===== config.mk =====
export PLATFORM = ihp-sg13g2
export DESIGN_NAME = instr_prefetch_buffer_flat
export DESIGN_NICKNAME = d
export VERILOG_FILES = /design/src/rtl/instr_prefetch_buffer_if.sv /design/src/rtl/instr_prefetch_buffer.sv /design/src/flat_wrapper.sv
export SDC_FILE = /design/constraint.sdc
export NUM_CORES = 1
export LEC_CHECK = 0
export CAP_MARGIN = 30
export CORE_UTILIZATION = 40
export CTS_CLUSTER_SIZE = 6
export DETAILED_ROUTE_END_ITERATION = 6
export DONT_BUFFER_PORTS = 1
export PLACE_DENSITY = 0.53
export SKIP_LAST_GASP = 1
export SYNTH_ARGS = -nofsm -noshare
export SYNTH_HDL_FRONTEND = slang
export SYNTH_SLANG_ARGS = --single-unit

===== constraint.sdc =====
create_clock -name clk -period 3.45 [get_ports clk]
set_input_delay 0 -clock clk [delete_from_list [all_inputs] [get_ports clk]]
set_output_delay 0 -clock clk [all_outputs]
set_load 0.05 [all_outputs]

===== src/rtl/instr_prefetch_buffer_if.sv =====
// Bus bundle for the instruction prefetch buffer: CPU fetch port plus
// instruction-memory request/ack port. slave = buffer side, master = environment.
interface instr_prefetch_buffer_if;
    logic [31:0] cpu_pc;
    logic        cpu_fetch_en;
    logic [31:0] cpu_instr;
    logic        cpu_stall;
    logic        mem_req;
    logic [31:0] mem_addr;
    logic        mem_ack;
    logic [31:0] mem_rdata;

    modport slave (
        input  cpu_pc, cpu_fetch_en, mem_ack, mem_rdata,
        output cpu_instr, cpu_stall, mem_req, mem_addr
    );

    modport master (
        output cpu_pc, cpu_fetch_en, mem_ack, mem_rdata,
        input  cpu_instr, cpu_stall, mem_req, mem_addr
    );
endinterface


===== src/rtl/instr_prefetch_buffer.sv =====
// Sequential instruction prefetch FIFO with single outstanding memory request.
// Optional macro PREFETCH_STATS_EN adds saturating redirect/stall counters.
module instr_prefetch_buffer #(
    parameter int          DEPTH    = 4,
    parameter logic [31:0] RESET_PC = 32'h0000_0000
) (
    input  logic                     clk,
    input  logic                     reset,
    instr_prefetch_buffer_if.slave   bus
`ifdef PREFETCH_STATS_EN
    ,
    output logic [15:0]              stat_redirects,
    output logic [15:0]              stat_stalls
`endif
);

    localparam int AW = (DEPTH > 1) ? $clog2(DEPTH) : 1;
    localparam logic [AW:0] DEPTH_C = (AW + 1)'(DEPTH);

    typedef enum logic [1:0] {IDLE, WAIT, DROP} state_t;

    state_t        state_reg, state_next;
    logic          mem_req_reg, mem_req_next;
    logic [31:0]   mem_addr_reg, mem_addr_next;
    logic [31:0]   next_addr_reg, next_addr_next;

    logic [31:0]   addr_mem [DEPTH];
    logic [31:0]   data_mem [DEPTH];
    logic [AW-1:0] head_reg, tail_reg;
    logic [AW:0]   count_reg, count_next;

    logic          fifo_nonempty, fifo_space;
    logic [31:0]   head_addr, head_data, expected_addr;
    logic          hit, redirect, push, pop;

    // Head is read combinationally so a hit serves the CPU in the same cycle.
    assign head_addr     = addr_mem[head_reg];
    assign head_data     = data_mem[head_reg];
    assign fifo_nonempty = (count_reg != '0);
    assign fifo_space    = (count_reg < DEPTH_C);
    assign hit           = fifo_nonempty && (head_addr == bus.cpu_pc);

    always_comb begin
        expected_addr = next_addr_reg;
        if (fifo_nonempty)
            expected_addr = head_addr;
        else if (state_reg == WAIT)
            expected_addr = mem_addr_reg;
    end

    assign redirect = (bus.cpu_pc != expected_addr);
    assign pop      = hit && bus.cpu_fetch_en && !redirect;
    assign push     = (state_reg == WAIT) && bus.mem_ack && !redirect;

    assign bus.cpu_stall = ~hit;
    assign bus.cpu_instr = hit ? head_data : 32'h0000_0000;
    assign bus.mem_req   = mem_req_reg;
    assign bus.mem_addr  = mem_addr_reg;

    always_comb begin
        count_next = count_reg;
        if (redirect)
            count_next = '0;
        else if (push && !pop)
            count_next = count_reg + (AW + 1)'(1);
        else if (pop && !push)
            count_next = count_reg - (AW + 1)'(1);
    end

    // Storage carries no reset; only entries counted by count_reg are meaningful.
    always_ff @(posedge clk) begin
        if (push) begin
            addr_mem[tail_reg] <= mem_addr_reg;
            data_mem[tail_reg] <= bus.mem_rdata;
        end
    end

    always_ff @(posedge clk or negedge reset) begin
        if (!reset) begin
            head_reg  <= '0;
            tail_reg  <= '0;
            count_reg <= '0;
        end else begin
            count_reg <= count_next;
            if (redirect) begin
                head_reg <= '0;
                tail_reg <= '0;
            end else begin
                if (pop)
                    head_reg <= head_reg + AW'(1);
                if (push)
                    tail_reg <= tail_reg + AW'(1);
            end
        end
    end

    always_ff @(posedge clk or negedge reset) begin
        if (!reset) begin
            state_reg     <= IDLE;
            mem_req_reg   <= 1'b0;
            mem_addr_reg  <= 32'h0000_0000;
            next_addr_reg <= RESET_PC;
        end else begin
            state_reg     <= state_next;
            mem_req_reg   <= mem_req_next;
            mem_addr_reg  <= mem_addr_next;
            next_addr_reg <= next_addr_next;
        end
    end

    // A request once issued is held until acked; DROP swallows the stale reply.
    always_comb begin
        state_next     = state_reg;
        mem_req_next   = mem_req_reg;
        mem_addr_next  = mem_addr_reg;
        next_addr_next = redirect ? bus.cpu_pc : next_addr_reg;
        case (state_reg)
            IDLE: begin
                if (!redirect && fifo_space) begin
                    mem_req_next   = 1'b1;
                    mem_addr_next  = next_addr_reg;
                    next_addr_next = next_addr_reg + 32'd4;
                    state_next     = WAIT;
                end
            end
            WAIT: begin
                if (bus.mem_ack) begin
                    mem_req_next = 1'b0;
                    state_next   = IDLE;
                end else if (redirect) begin
                    state_next = DROP;
                end
            end
            DROP: begin
                if (bus.mem_ack) begin
                    mem_req_next = 1'b0;
                    state_next   = IDLE;
                end
            end
            default: state_next = IDLE;
        endcase
    end

`ifdef PREFETCH_STATS_EN
    always_ff @(posedge clk or negedge reset) begin
        if (!reset) begin
            stat_redirects <= 16'h0000;
            stat_stalls    <= 16'h0000;
        end else begin
            if (redirect && (stat_redirects != 16'hFFFF))
                stat_redirects <= stat_redirects + 16'd1;
            if (bus.cpu_stall && bus.cpu_fetch_en && (stat_stalls != 16'hFFFF))
                stat_stalls <= stat_stalls + 16'd1;
        end
    end
`endif

endmodule


===== src/flat_wrapper.sv =====
// flat-port wrapper written by rule: the top's interface ports become plain ports
module instr_prefetch_buffer_flat 
#(
    parameter int          DEPTH    = 4,
    parameter logic [31:0] RESET_PC = 32'h0000_0000
)
  (clk, reset, bus_cpu_pc, bus_cpu_fetch_en, bus_mem_ack, bus_mem_rdata, bus_cpu_instr, bus_cpu_stall, bus_mem_req, bus_mem_addr);
  instr_prefetch_buffer_if bus_i ();
  input  logic clk;
  input  logic reset;
  input wire logic [$bits(bus_i.cpu_pc)-1:0] bus_cpu_pc;
  input wire logic [$bits(bus_i.cpu_fetch_en)-1:0] bus_cpu_fetch_en;
  input wire logic [$bits(bus_i.mem_ack)-1:0] bus_mem_ack;
  input wire logic [$bits(bus_i.mem_rdata)-1:0] bus_mem_rdata;
  output wire logic [$bits(bus_i.cpu_instr)-1:0] bus_cpu_instr;
  output wire logic [$bits(bus_i.cpu_stall)-1:0] bus_cpu_stall;
  output wire logic [$bits(bus_i.mem_req)-1:0] bus_mem_req;
  output wire logic [$bits(bus_i.mem_addr)-1:0] bus_mem_addr;
  assign bus_i.cpu_pc = bus_cpu_pc;
  assign bus_i.cpu_fetch_en = bus_cpu_fetch_en;
  assign bus_i.mem_ack = bus_mem_ack;
  assign bus_i.mem_rdata = bus_mem_rdata;
  assign bus_cpu_instr = bus_i.cpu_instr;
  assign bus_cpu_stall = bus_i.cpu_stall;
  assign bus_mem_req = bus_i.mem_req;
  assign bus_mem_addr = bus_i.mem_addr;
  instr_prefetch_buffer #(.DEPTH(DEPTH), .RESET_PC(RESET_PC)) u_core (.clk(clk), .reset(reset), .bus(bus_i));
endmodule

* After elaboration in Yosys (flattened, before gate mapping) *
Memories as Yosys holds them, arrays and structs flattened.
Cells that the tools add are included.

cells by class
  divide/modulo/power cells = 0
  add/sub/neg operators = 5
  multipliers = 0
  reductions and logical operators = 21
  multiplexer cells = 23
  shift operators = 0
  magnitude comparators = 1
  equal/unequal tests = 8
  bitwise gates (word level) = 1

operator list
  kind                   count
  $mux 32                6
  $add 32x3->32 const B  1
  $eq 32x32->1           1
  $ne 32x32->1           1
  $mux 2                 8
  $mux 3                 3
  $logic_and 1x1->1      8
  $pmux 2 s3             1
  $reduce_and 3->1       2
  $reduce_bool 2->1      3
  $reduce_bool 3->1      2
  $add 2x1->2 const B    2
  $mux 1                 4
  $ne 2x1->1 const B     2
  $add 3x1->3 const B    1
  $logic_not 1->1        3
  $lt 3x3->1 const B     1
  $ne 3x2->1 const B     1
  $sub 3x1->3 const B    1
  $eq 2x1->1 const B     1
  $eq 2x2->1 const B     1
  $logic_not 2->1        1
  $ne 2x2->1 const B     1
  $pmux 1 s2             1
  other kinds (3)        3

word-level totals
  memories kept = 2
  word-level logic and storage cells = 68
  memory bits (read-only) = 0
  output and inout bits = 66
  latch bits = 0
  RAM bits = 256
  bits in registers = 74
  input port bits = 68

memories
  memory           depth  bits a word  read ports  clocked after Yosys merged registers in  wr ports  RTL line                     RTL
  u_core.addr_mem  4      32           1           0                                        1         instr_prefetch_buffer.sv:27  logic [31:0] addr_mem [DEPTH];
  u_core.data_mem  4      32           1           0                                        1         instr_prefetch_buffer.sv:28  logic [31:0] data_mem [DEPTH];

* Depth between registers and ports, before layout *
Gate-level depths: netlist of the first run.

  depth in word-level cells = 11
  gate-level depth with buffers = 17
  depth with buffers taken out = 9

* Worst setup path before layout of the first run *
OpenSTA, ideal clock, no wires.

  path kind = register -> register
  from = register u_core.head_reg[0]
  to = memory u_core.addr_mem[2][23]
  arrival = 1.898 ns
  cell stages (with the launch flop) = 16
  path slack = 1.434 ns
  data required time = 3.332 ns
  cells stage by stage = dfrbpq_1 > buf_8 > buf_16 > mux4_1 > xor2_1 > nor4_2 > nand3b_1 > buf_4 > o21ai_1 > nand4_1 > buf_4 > buf_16 > or4_1 > buf_8 > buf_16 > mux2_1

between the ends
  longest elaborated chain between the ends = 7

ends and longest elaborated chain
  what                          RTL line                     RTL
  start: declaration            instr_prefetch_buffer.sv:29  logic [AW-1:0] head_reg, tail_reg;
  start signal: assignment      instr_prefetch_buffer.sv:90  head_reg <= head_reg + AW'(1);
  $mem_v2 4x32                  n/a
  $mux 32                       instr_prefetch_buffer.sv:45  if (fifo_nonempty)
  $ne 32x32->1                  instr_prefetch_buffer.sv:51  assign redirect = (bus.cpu_pc != expected_addr);
  $logic_not 1->1               instr_prefetch_buffer.sv:53  assign push = (state_reg == WAIT) && bus.mem_ack && !redirect;
  $logic_and 1x1->1             instr_prefetch_buffer.sv:53
  $mux 1                        instr_prefetch_buffer.sv:72  if (push) begin
  $mux 1 (not written as such)  instr_prefetch_buffer.sv:73  addr_mem[tail_reg] <= mem_addr_reg;
  end: declaration              instr_prefetch_buffer.sv:27

Every way passes these cells.

* Worst setup path after layout of the first run *
  from = register u_core.state_reg[0]
  to = memory u_core.addr_mem[2][15]

between the ends
  longest elaborated chain between the ends = 8
  elaborated cells between the ends (all ways) = 9
  classes of those cells = 2 x eq/ne; 4 x mux; 3 x reduce/logical

ends and longest elaborated chain
  what                            RTL line                                                  RTL
  start: declaration              instr_prefetch_buffer.sv:22                               state_t state_reg, state_next;
  start signal: assignment        instr_prefetch_buffer.sv:104                              state_reg <= state_next;
  $eq 2x1->1 *                    instr_prefetch_buffer.sv:47, instr_prefetch_buffer.sv:53
  $mux 32                         instr_prefetch_buffer.sv:47                               else if (state_reg == WAIT)
  $mux 32                         instr_prefetch_buffer.sv:45
  $ne 32x32->1                    instr_prefetch_buffer.sv:51
  $logic_not 1->1                 instr_prefetch_buffer.sv:53
  $logic_and 1x1->1 *             instr_prefetch_buffer.sv:53
  $mux 1 *                        instr_prefetch_buffer.sv:72
  $mux 1 (not written as such) *  instr_prefetch_buffer.sv:73

Every way passes the cells marked *; elsewhere a longest branch is shown, timed or not.

==> flow_metrics.tcl, run 1 <==
set metrics [dict create \
    endpoint_kind "flip-flop" \
    cp.required_ps 3620 \
    pwr-share-clk_pct 42.5 \
    critPathMaxFanout 8 \
    ant_nets 0 \
    switching_share_pct 14.9 \
    synth_seq_cells 330 \
    critPathKind "flip-flop to flip-flop" \
    vdd_drop_max_mv 7.79 \
    dieArea_mm2 0.0983 \
    p_leak_nw 2780 \
    root_buffer "buf_16" \
    yosysWarnings 1 \
    tap-cell-count 0 \
    grt_max_degree 75 \
    p_sw_w 0.00141 \
    initial_utilization_pct 40.5 \
    slew_violations 0 \
    clock_latency_ps 290 \
    diodes 0 \
    track_usage_pct 8.30 \
    vias 10600 \
    worst_pin_slew_ps 466 \
    core_mm2 0.0767 \
    pwr-share-comb_pct 2.2 \
    drt_first_pass_iters 4 \
    finalHoldViolations 0 \
    finalNetCount 1796 \
    setup_viol 0 \
    wirelength_mm 63.2 \
    dp_hpwl_mm 46.6 \
    fin_ws_ps 384 \
    die_h_um 314 \
    pwr_density_cell_mw_per_mm2 259 \
    slew_headroom_pct 81.4 \
    synth_area_mm2 0.0310 \
    clk_path_buf_depth 3 \
    clkSlewWorstSetupHoldPaths_ps 20 \
    cp-start-kind "flip-flop" \
    drv_cap 0 \
    power.internal_w 0.00801 \
    fin_hold_ws_ps 166 \
    die_x_um 314 \
    ff2ff_setup_slack_ps 380 \
    yosysSeqAreaShare_pct 52.1 \
    cts_tree "done" \
    fin_skew_ps 12.5 \
    drv_fanout 0 \
    biggestRegsByFlops "u_core.addr_mem: 128 flops, u_core.data_mem: 128 flops" \
    row_count 73 \
    grt_pass1_vias 11500 \
    grt-ovfl-total 0 \
    portBuffers 0 \
    min_period_ps 3070 \
    synthCells 1324 \
    rsz0062_at_grt "no" \
    layout-drive-gt1-share_pct 7.87 \
    status "completed" \
    boundaryPins 134 \
    hold_path.class "primary input to flip-flop" \
    cts_sinks 330 \
    place_congestion 0.485 \
    grt_pass1_wl_mm 91.8 \
    postPlaceCellArea_mm2 0.0322 \
    arrival_ps 3230 \
    timing.fmax_mhz 326 \
    fin_crit_sh_pct 88.9 \
    synth_area_per_cell_um2 23.5 \
    p_seq_share_pct 55.3 \
    area_growth_pct 17.0 \
    drt_iter0_markers 468 \
    fin_setup_tns_ps 0 \
    h-tree-depth 3 \
    via_per_inst 6.14 \
    yosys.cell_types.count 36 \
    wl_per_cell_um 36.6 \
    drc 0 \
    postLayoutCellArea_mm2 0.0363 \
    dpl_worst_slack_ps 332 \
    grt_antenna_before_repair 1 \
    cts_inserted_buffers 64 \
]
-- metrics by stage --
step	util (%)	instances	total power, W
floorplan	-	1579	0.00535
global placement	42.0	1582	0.00537
detailed placement	42.0	1582	0.00537
CTS	47.2	1714	0.00945
global route	47.4	1727	0.00964
finish	47.4	1727	0.00942
-- layer usage --
| layer | wire [um] | track usage (%) | vias to the layer above |
|---|---|---|---|
| Metal2 | 33200 | 19.8 | 4950 |
| Metal5 | 0 | 0 | - |
| Metal4 | 1020 | 0 | 0 |
| Metal1 | - | - | 5522 |
| Metal3 | 29000 | 13.9 | 140 |
-- power by group through the flow --
stage	Sequential (W)	Clock, W	Combinational (W)
CTS	0.00521	0.00404	0.000201
global placement	0.00525	0	0.000125
finish	0.00521	0.00401	0.000208
detailed placement	0.00525	0	0.000125
global route	0.00521	0.00419	0.000230
floorplan	0.00524	0	0.000117
-- cell type report --
type	instances	area [um2]
fillers	4248	40400
flip-flops and latches	330	16200
multi-input cells	814	12600
clock buffers	65	2950
repair buffers	233	2550
tie cells	256	1860
inverters	29	163
-- Yosys cell counts --
master	count	area, um2
nor2b_1	42	381
or4_1	5	72.6
buf_16	10	454
nor3_1	14	127
or3_1	4	50.8
and2_1	9	81.6
or2_1	3	27.2
nor3_2	1	16.3
nor2b_2	1	12.7
buf_1	78	566
a221oi_1	5	72.6
buf_8	30	708
nand2b_2	1	14.5
xnor2_1	59	856
nor4_2	3	65.3
a21oi_1	23	209
mux4_1	54	2060
and4_1	6	87.1
nor2_1	41	298
xor2_1	21	305
buf_4	11	160
a22oi_1	10	108
nor4_1	3	32.7
nand3b_1	7	88.9
mux2_1	351	6370
nand3_1	24	218
tiehi	1	7.26
o21ai_1	38	345
buf_2	21	191
nand4_1	15	163
nand2b_1	15	136
inv_4	1	10.9
and3_2	2	25.4
dfrbpq_1	330	16200
nand2_1	57	414
inv_1	28	152
-- cells in the final DEF, fill, tap and decap left out, types with 3 or more instances in the layout --
cell type	instances
xor2_1	21
or3_1	4
dlygate4sd3_1	67
mux4_1	54
nand3_1	24
nand3b_1	7
xnor2_1	59
a22oi_1	10
or2_1	3
nor2b_1	42
a21oi_1	23
nor2_1	41
nor4_2	3
nand4_1	15
nand2_1	56
nor3_1	14
a221oi_1	5
or4_1	5
buf_4	21
and2_1	9
nor4_1	3
buf_1	105
and4_1	6
mux2_1	351
o21ai_1	38
buf_16	65
nand2b_1	15
dfrbpq_1	330
tiehi	256
buf_2	38
inv_1	28
-- logic make-up (layout without fill, tap and decap cells) --
kind of cell,after synthesis,count (layout),synth area share (%)
XOR/XNOR,80,80,3.74
flip-flops,330,330,52.1
other,1,256,0.0234
AND/OR/NAND/NOR,253,253,7.45
buffers and inverters,179,327,7.22
AO/OA/AOI/OAI,76,76,2.37
multiplexers,405,405,27.1
-- critical path, stage by stage (launching register included) --
cell and delay [ps]:
dfrbpq_1 200, nor2b_2 300, buf_1 260, buf_1 280
mux2_1 220, xor2_1 130, nor2_1 80, a22oi_1 100
a21oi_1 80, nand4_1 340, or4_1 460, buf_1 280
mux2_1 190
-- timing repair --
action / CTS / global route
resized for setup: 0 / 1
endpoints found under the hold margin: 242 / 0
setup buffers: 0 / 0
endpoints found under the setup margin: 0 / 1
hold buffers: 67 / 0
-- final timing paths --
check | startpoint | end | cells after the start
setup / recovery | u_core.state_reg[0] | u_core.addr_mem[2][15] | 12
hold / removal | bus_cpu_pc[9] | u_core.tail_reg[1] | 5
setup reg to reg | u_core.state_reg[0] | u_core.addr_mem[2][15] | 12
hold reg to reg | u_core.addr_mem[1][1] | u_core.addr_mem[1][1] | 1
max in group asynchronous | reset | u_core.head_reg[0] | 5
min in group asynchronous | reset | u_core.next_addr_reg[13] | 2
Note: power is estimated with default switching activity, not from simulation.
==> inputs of run 2 (changes only) <==
--- a/constraint.sdc
+++ b/constraint.sdc
@@ -3,2 +3,2 @@
 set_output_delay 0 -clock clk [all_outputs]
-set_load 0.05 [all_outputs]
+set_load 0.005 [all_outputs]
==> run 2 against run 1 <==
Effect of this change: final cell count decreased by 2.0%; via count decreased by 0.58%; design area decreased by 0.87%; flip-flop and latch count unchanged; global-route usage decreased by 0.065 points; non-clock buffer count decreased by 39; setup slack improved by 200 ps; register-to-register slack improved by 200 ps; critical endpoint is now u_core.data_mem[0][8].
==> flow_metrics.tcl, run 2 (synthesized netlist as in run 1, its figures left out) <==
set metrics [dict create \
    clk_path_buf_depth 3 \
    boundaryPins 134 \
    final_util_pct 47.0 \
    grt_pass1_wl_mm 91.4 \
    portBuffers 0 \
    area_growth_pct 16.0 \
    drv_fanout 0 \
    clkSlewWorstSetupHoldPaths_ps 20 \
    slew_headroom_pct 81.6 \
    cts_sinks 330 \
    root_buffer "buf_16" \
    layout-drive-gt1-share_pct 6.99 \
    die_x_um 314 \
    wl_metal2_mm 32.4 \
    dp_cells 1544 \
    timing.fmax_mhz 349 \
    tap-cell-count 0 \
    ant_nets 0 \
    final_cell_mix "mux2_1 (351), dfrbpq_1 (330), tiehi (256), buf_1 (84), dlygate4sd3_1 (66)" \
    critical_path.top_delay_family "simple AND/OR/NAND/NOR gates" \
    worst_pin_slew_ps 461 \
    grt-ovfl-total 0 \
    clock_latency_ps 290 \
    place_congestion 0.493 \
    layout_commonest_cell "mux2_1" \
    post_layout_nonfiller_instances 1692 \
    dp_hpwl_mm 45.9 \
    row_count 73 \
    pwr_density_cell_mw_per_mm2 262 \
    fin_setup_tns_ps 0 \
    cp_common_cell "buf_2" \
    path_buf_inv 4 \
    initial_utilization_pct 40.5 \
    path_cells "nor2b_2 -> buf_1 -> mux2_1 -> a22oi_1 -> nand3b_1 -> a221oi_1 -> and4_1 -> nand4_1 -> buf_2 -> nor4_2 -> buf_2 -> buf_2 -> mux2_1" \
    finalNetCount 1757 \
    fin_crit_sh_pct 83.1 \
    grt_max_degree 75 \
    critPathKind "flip-flop to flip-flop" \
    wl_metal3_mm 28.7 \
    wirelength_mm 62.6 \
    arrival_ps 3030 \
    drv_cap 0 \
    die_h_um 314 \
    vdd_drop_max_mv 7.11 \
    vias 10600 \
    setup_viol 0 \
    drt_first_pass_iters 4 \
    core_mm2 0.0767 \
    drc 0 \
    wl_per_cell_um 37.0 \
    critPathMaxStageDelay_ps 250 \
    grt_antenna_before_repair 1 \
    finalHoldViolations 0 \
    fin_skew_ps 10.2 \
    critPathMaxFanout 8 \
    postCtsSetupRepairBufs 0 \
    cp-start-kind "flip-flop" \
    dieArea_mm2 0.0983 \
    endpoint_kind "flip-flop" \
    status "completed" \
    route.metal4.wl_mm 1.57 \
    cp.required_ps 3620 \
    cp_slowest_cell "nor2b_2" \
    rsz0062_at_grt "no" \
    biggestRegsByFlops "u_core.addr_mem: 128 flops, u_core.data_mem: 128 flops" \
    drt_iter0_markers 502 \
    cts_tree "done" \
    track_usage_pct 8.23 \
    min_period_ps 2870 \
    hold_path.class "primary input to flip-flop" \
    via_per_inst 6.24 \
    h-tree-depth 3 \
    slew_violations 0 \
    cts_inserted_buffers 64 \
    grt_pass1_vias 11400 \
    p_leak_nw 2780 \
]
## run 2: cell count changes in the layout (fill, tap and decap cells not counted), sizes merged
cell	previous run	this run
antennanp	0	4
dlygate4sd3	67	66
buf	231	193
## run 2: worst register-to-register path: stages, from the launching register on
cell	delay [ps]
dfrbpq_1	200
nor2b_2	250
buf_1	240
mux2_1	230
a22oi_1	210
nand3b_1	210
a221oi_1	160
and4_1	190
nand4_1	120
buf_2	160
nor4_2	180
buf_2	210
buf_2	200
mux2_1	190
## run 2: through the flow
step | worst slack, ps | instance area (um2) | total power (W) | hold slack [ps]
2_1_floorplan | 1430 | 32900 | 0.00535 | 95.6
3_5_place_dp | 613 | 31900 | 0.00537 | 78.1
4_1_cts | 603 | 35900 | 0.00945 | 9.51
3_3_place_gp | 613 | 31900 | 0.00537 | 78.0
6_report | 584 | 36000 | 0.00942 | 56.8
5_1_grt | 398 | 36000 | 0.00964 | 19.5
## run 2: report_power, final
part	internal [W]	switching [W]	total, W
Combinational	0.0000890	0.000118	0.000208
Sequential	0.00519	0.0000181	0.00521
Clock	0.00273	0.00127	0.00400
## run 2: final timing paths
path                                         from                       end  slack (ps)  depth (start not counted)
max                           u_core.state_reg[0]     u_core.data_mem[0][8]         580                         13
min                              bus_cpu_fetch_en       u_core.count_reg[0]          60                          4
max reg2reg                   u_core.state_reg[0]     u_core.data_mem[0][8]         580                         13
min reg2reg                u_core.data_mem[0][20]    u_core.data_mem[0][20]         310                          1
max in group asynchronous                   reset  u_core.next_addr_reg[17]        2040                          5
min in group asynchronous                   reset       u_core.state_reg[0]         450                          2
## run 2: timing repair
item,4_1_cts,5_1_grt
hold buffers,66,0
resized for setup,0,0
hold endpoints to repair,241,0
setup endpoints to repair,0,0
## run 2: cell type report
type,instances,area [um2]
multi-input combinational,814,12600
sequential,330,16200
timing repair buffer,194,2220
fill,4284,40700
clock buffer,65,2950
inverter,29,163
tie,256,1860
antenna,4,21.8
## run 2: per-layer routing
metal / up-vias / track usage (%)
Metal1: 5447 / -
Metal2: 4930 / 19.4
Metal3: 171 / 13.8
Metal4: 2 / 0.177
Metal5: - / 0
==> inputs of run 3 (changes only) <==
- clock period: 3.45 -> 2.9 ns (I/O delays scaled with it)
==> run 3 against run 2 <==
Effect of this change: first-iteration DRC count up 3.8%; critical path depth unchanged; die area unchanged; clock-buffer cell count unchanged; global-route usage up 0.19 points; combinational power up 19%; design area up 0.37%; register-to-register slack worse by 460 ps; sequential power up 19%; non-clock buffer count up 10; critical path type unchanged; largest cell class unchanged; largest power group unchanged.
==> flow_metrics.tcl, run 3 (synthesized netlist as in run 1, its figures left out) <==
set metrics [dict create \
    status "completed" \
    layout_commonest_cell "mux2_1" \
    grt_max_degree 75 \
    setup_viol 0 \
    drv_cap 0 \
    final_cell_mix "mux2_1 (351), dfrbpq_1 (329), tiehi (256), buf_1 (82), dlygate4sd3_1 (67)" \
    vdd_drop_max_mv 5.33 \
    metal3_usage_pct 14.2 \
    reg2reg_from "u_core.head_reg[1]" \
    dieArea_mm2 0.0983 \
    initial_utilization_pct 40.5 \
    diodes 0 \
    busiest_layer "Metal2" \
    seqCellArea_mm2 0.0162 \
    critPathMaxStageDelay_ps 310 \
    fin_skew_ps 15.8 \
    critPathKind "flip-flop to flip-flop" \
    vias 10500 \
    arrival_ps 2930 \
    via_per_inst 6.20 \
    finalHoldViolations 0 \
    timing.fmax_mhz 361 \
    tap-cell-count 0 \
    hold_path.class "primary input to flip-flop" \
    layout-drive-gt1-share_pct 7.71 \
    area_growth_pct 16.4 \
    h-tree-depth 3 \
    cts_tree "done" \
    cts_inserted_buffers 64 \
    pwr_density_cell_mw_per_mm2 310 \
    wl_per_cell_um 37.6 \
    fin_crit_sh_pct 95.6 \
    root_buffer "buf_16" \
    final_util_pct 47.1 \
    crit_end "u_core.data_mem[0][12]" \
    drt_iter0_markers 521 \
    fill_cells 4265 \
    cp_slowest_cell "buf_1" \
    place_congestion 0.495 \
    r2r_end "u_core.data_mem[0][12]" \
    multi_input_area_mm2 0.0126 \
    grt-ovfl-total 0 \
    cp.required_ps 3060 \
    path_cells "buf_1 -> mux4_1 -> xnor2_1 -> nand4_1 -> nand2_1 -> and4_1 -> nand4_1 -> buf_1 -> nor4_2 -> buf_2 -> buf_8 -> buf_1 -> mux2_1" \
    drv_fanout 0 \
    use_metal2_pct 20.0 \
    clkSlewWorstSetupHoldPaths_ps 30 \
    drt_first_pass_iters 5 \
    row_count 73 \
    core_mm2 0.0767 \
    p_leak_nw 2780 \
    die_x_um 314 \
    grt_pass1_wl_mm 93.2 \
    min_period_ps 2770 \
    crit_path_start "u_core.head_reg[1]" \
    finalNetCount 1767 \
    slew_violations 0 \
    endpoint_kind "flip-flop" \
    postPlaceCellArea_mm2 0.0319 \
    portBuffers 0 \
    r2r_cells 13 \
    worst_pin_slew_ps 416 \
    wirelength_mm 63.9 \
    cp_common_cell "buf_1" \
    biggestRegsByFlops "u_core.addr_mem: 128 flops, u_core.data_mem: 128 flops" \
    clock_latency_ps 290 \
    die_h_um 314 \
    postLayoutCellArea_mm2 0.0361 \
    ff2ff_setup_slack_ps 130 \
    grt_antenna_before_repair 0 \
    clk_path_buf_depth 3 \
    grt_pass1_vias 11500 \
    drc 0 \
    cp-start-kind "flip-flop" \
    cts_sinks 330 \
    critPathMaxFanout 8 \
    dp_hpwl_mm 46.3 \
    track_usage_pct 8.43 \
    ant_nets 0 \
    slew_headroom_pct 83.4 \
    use_metal4_pct 0 \
    boundaryPins 134 \
]
## run 3: cell count changes in the layout (fill, tap and decap cells not counted), sizes merged
cell / change
buf: +9
antennanp: -4
dlygate4sd3: +1
## run 3: final cells by class
type,instances,area share [%]
multi-input combinational,814,35.0
inverter,29,0.452
timing repair buffer,204,6.54
clock buffer,65,8.16
tie,256,5.14
sequential,330,44.7
## run 3: power by group
part           switching, W  internal, W  total (W)
registers         0.0000219      0.00618    0.00620
logic              0.000140     0.000107   0.000248
clock network       0.00152      0.00325    0.00477
total               0.00168      0.00953     0.0112
## run 3: worst max-delay path, delay by kind of cell, from the launching register on
kind                   cells  cell delay (ps)
AND/OR/NAND/NOR            5              980
buffers and inverters      5              880
multiplexers               2              420
flip-flops                 1              260
XOR/XNOR                   1               90
## run 3: worst min-delay path by stage
stage,startpoint,to,cells after the start
after floorplan,reset,u_core.bus.mem_addr[0],0
after global placement,bus_mem_ack,u_core.state_reg[1],1
after detailed placement,bus_mem_ack,u_core.state_reg[1],1
after CTS,bus_cpu_fetch_en,u_core.count_reg[1],5
after global routing,bus_cpu_fetch_en,u_core.count_reg[1],5
final,bus_cpu_fetch_en,u_core.count_reg[1],5
## run 3: metal layers
layer	wire length, um	part of all wire [%]
Metal2	33200	52
Metal3	29800	47
Metal4	878	1.4
Metal5	0	0
## run 3: stage by stage
step | worst slack, ps | hold slack [ps] | total power [W] | instances | setup TNS [ps]
6_report | 127 | 46.7 | 0.0112 | 1698 | 0
5_1_grt | -0.568 | 31.1 | 0.0115 | 1698 | -0.568
4_1_cts | 7.93 | 16.9 | 0.0113 | 1680 | 0
3_5_place_dp | -144 | 80.1 | 0.00639 | 1548 | -6380
3_3_place_gp | -73.6 | 75.2 | 0.00639 | 1548 | -2360
2_1_floorplan | 884 | 95.6 | 0.00637 | 1579 | 0
## run 3: timing repair
action                                  in CTS  in global routing
resized for setup                            5                  5
endpoints found under the setup margin     150                182
setup buffers                                0                  5
hold buffers                                67                  0
hold endpoints to repair                   242                  0
pin swaps                                    1                  3
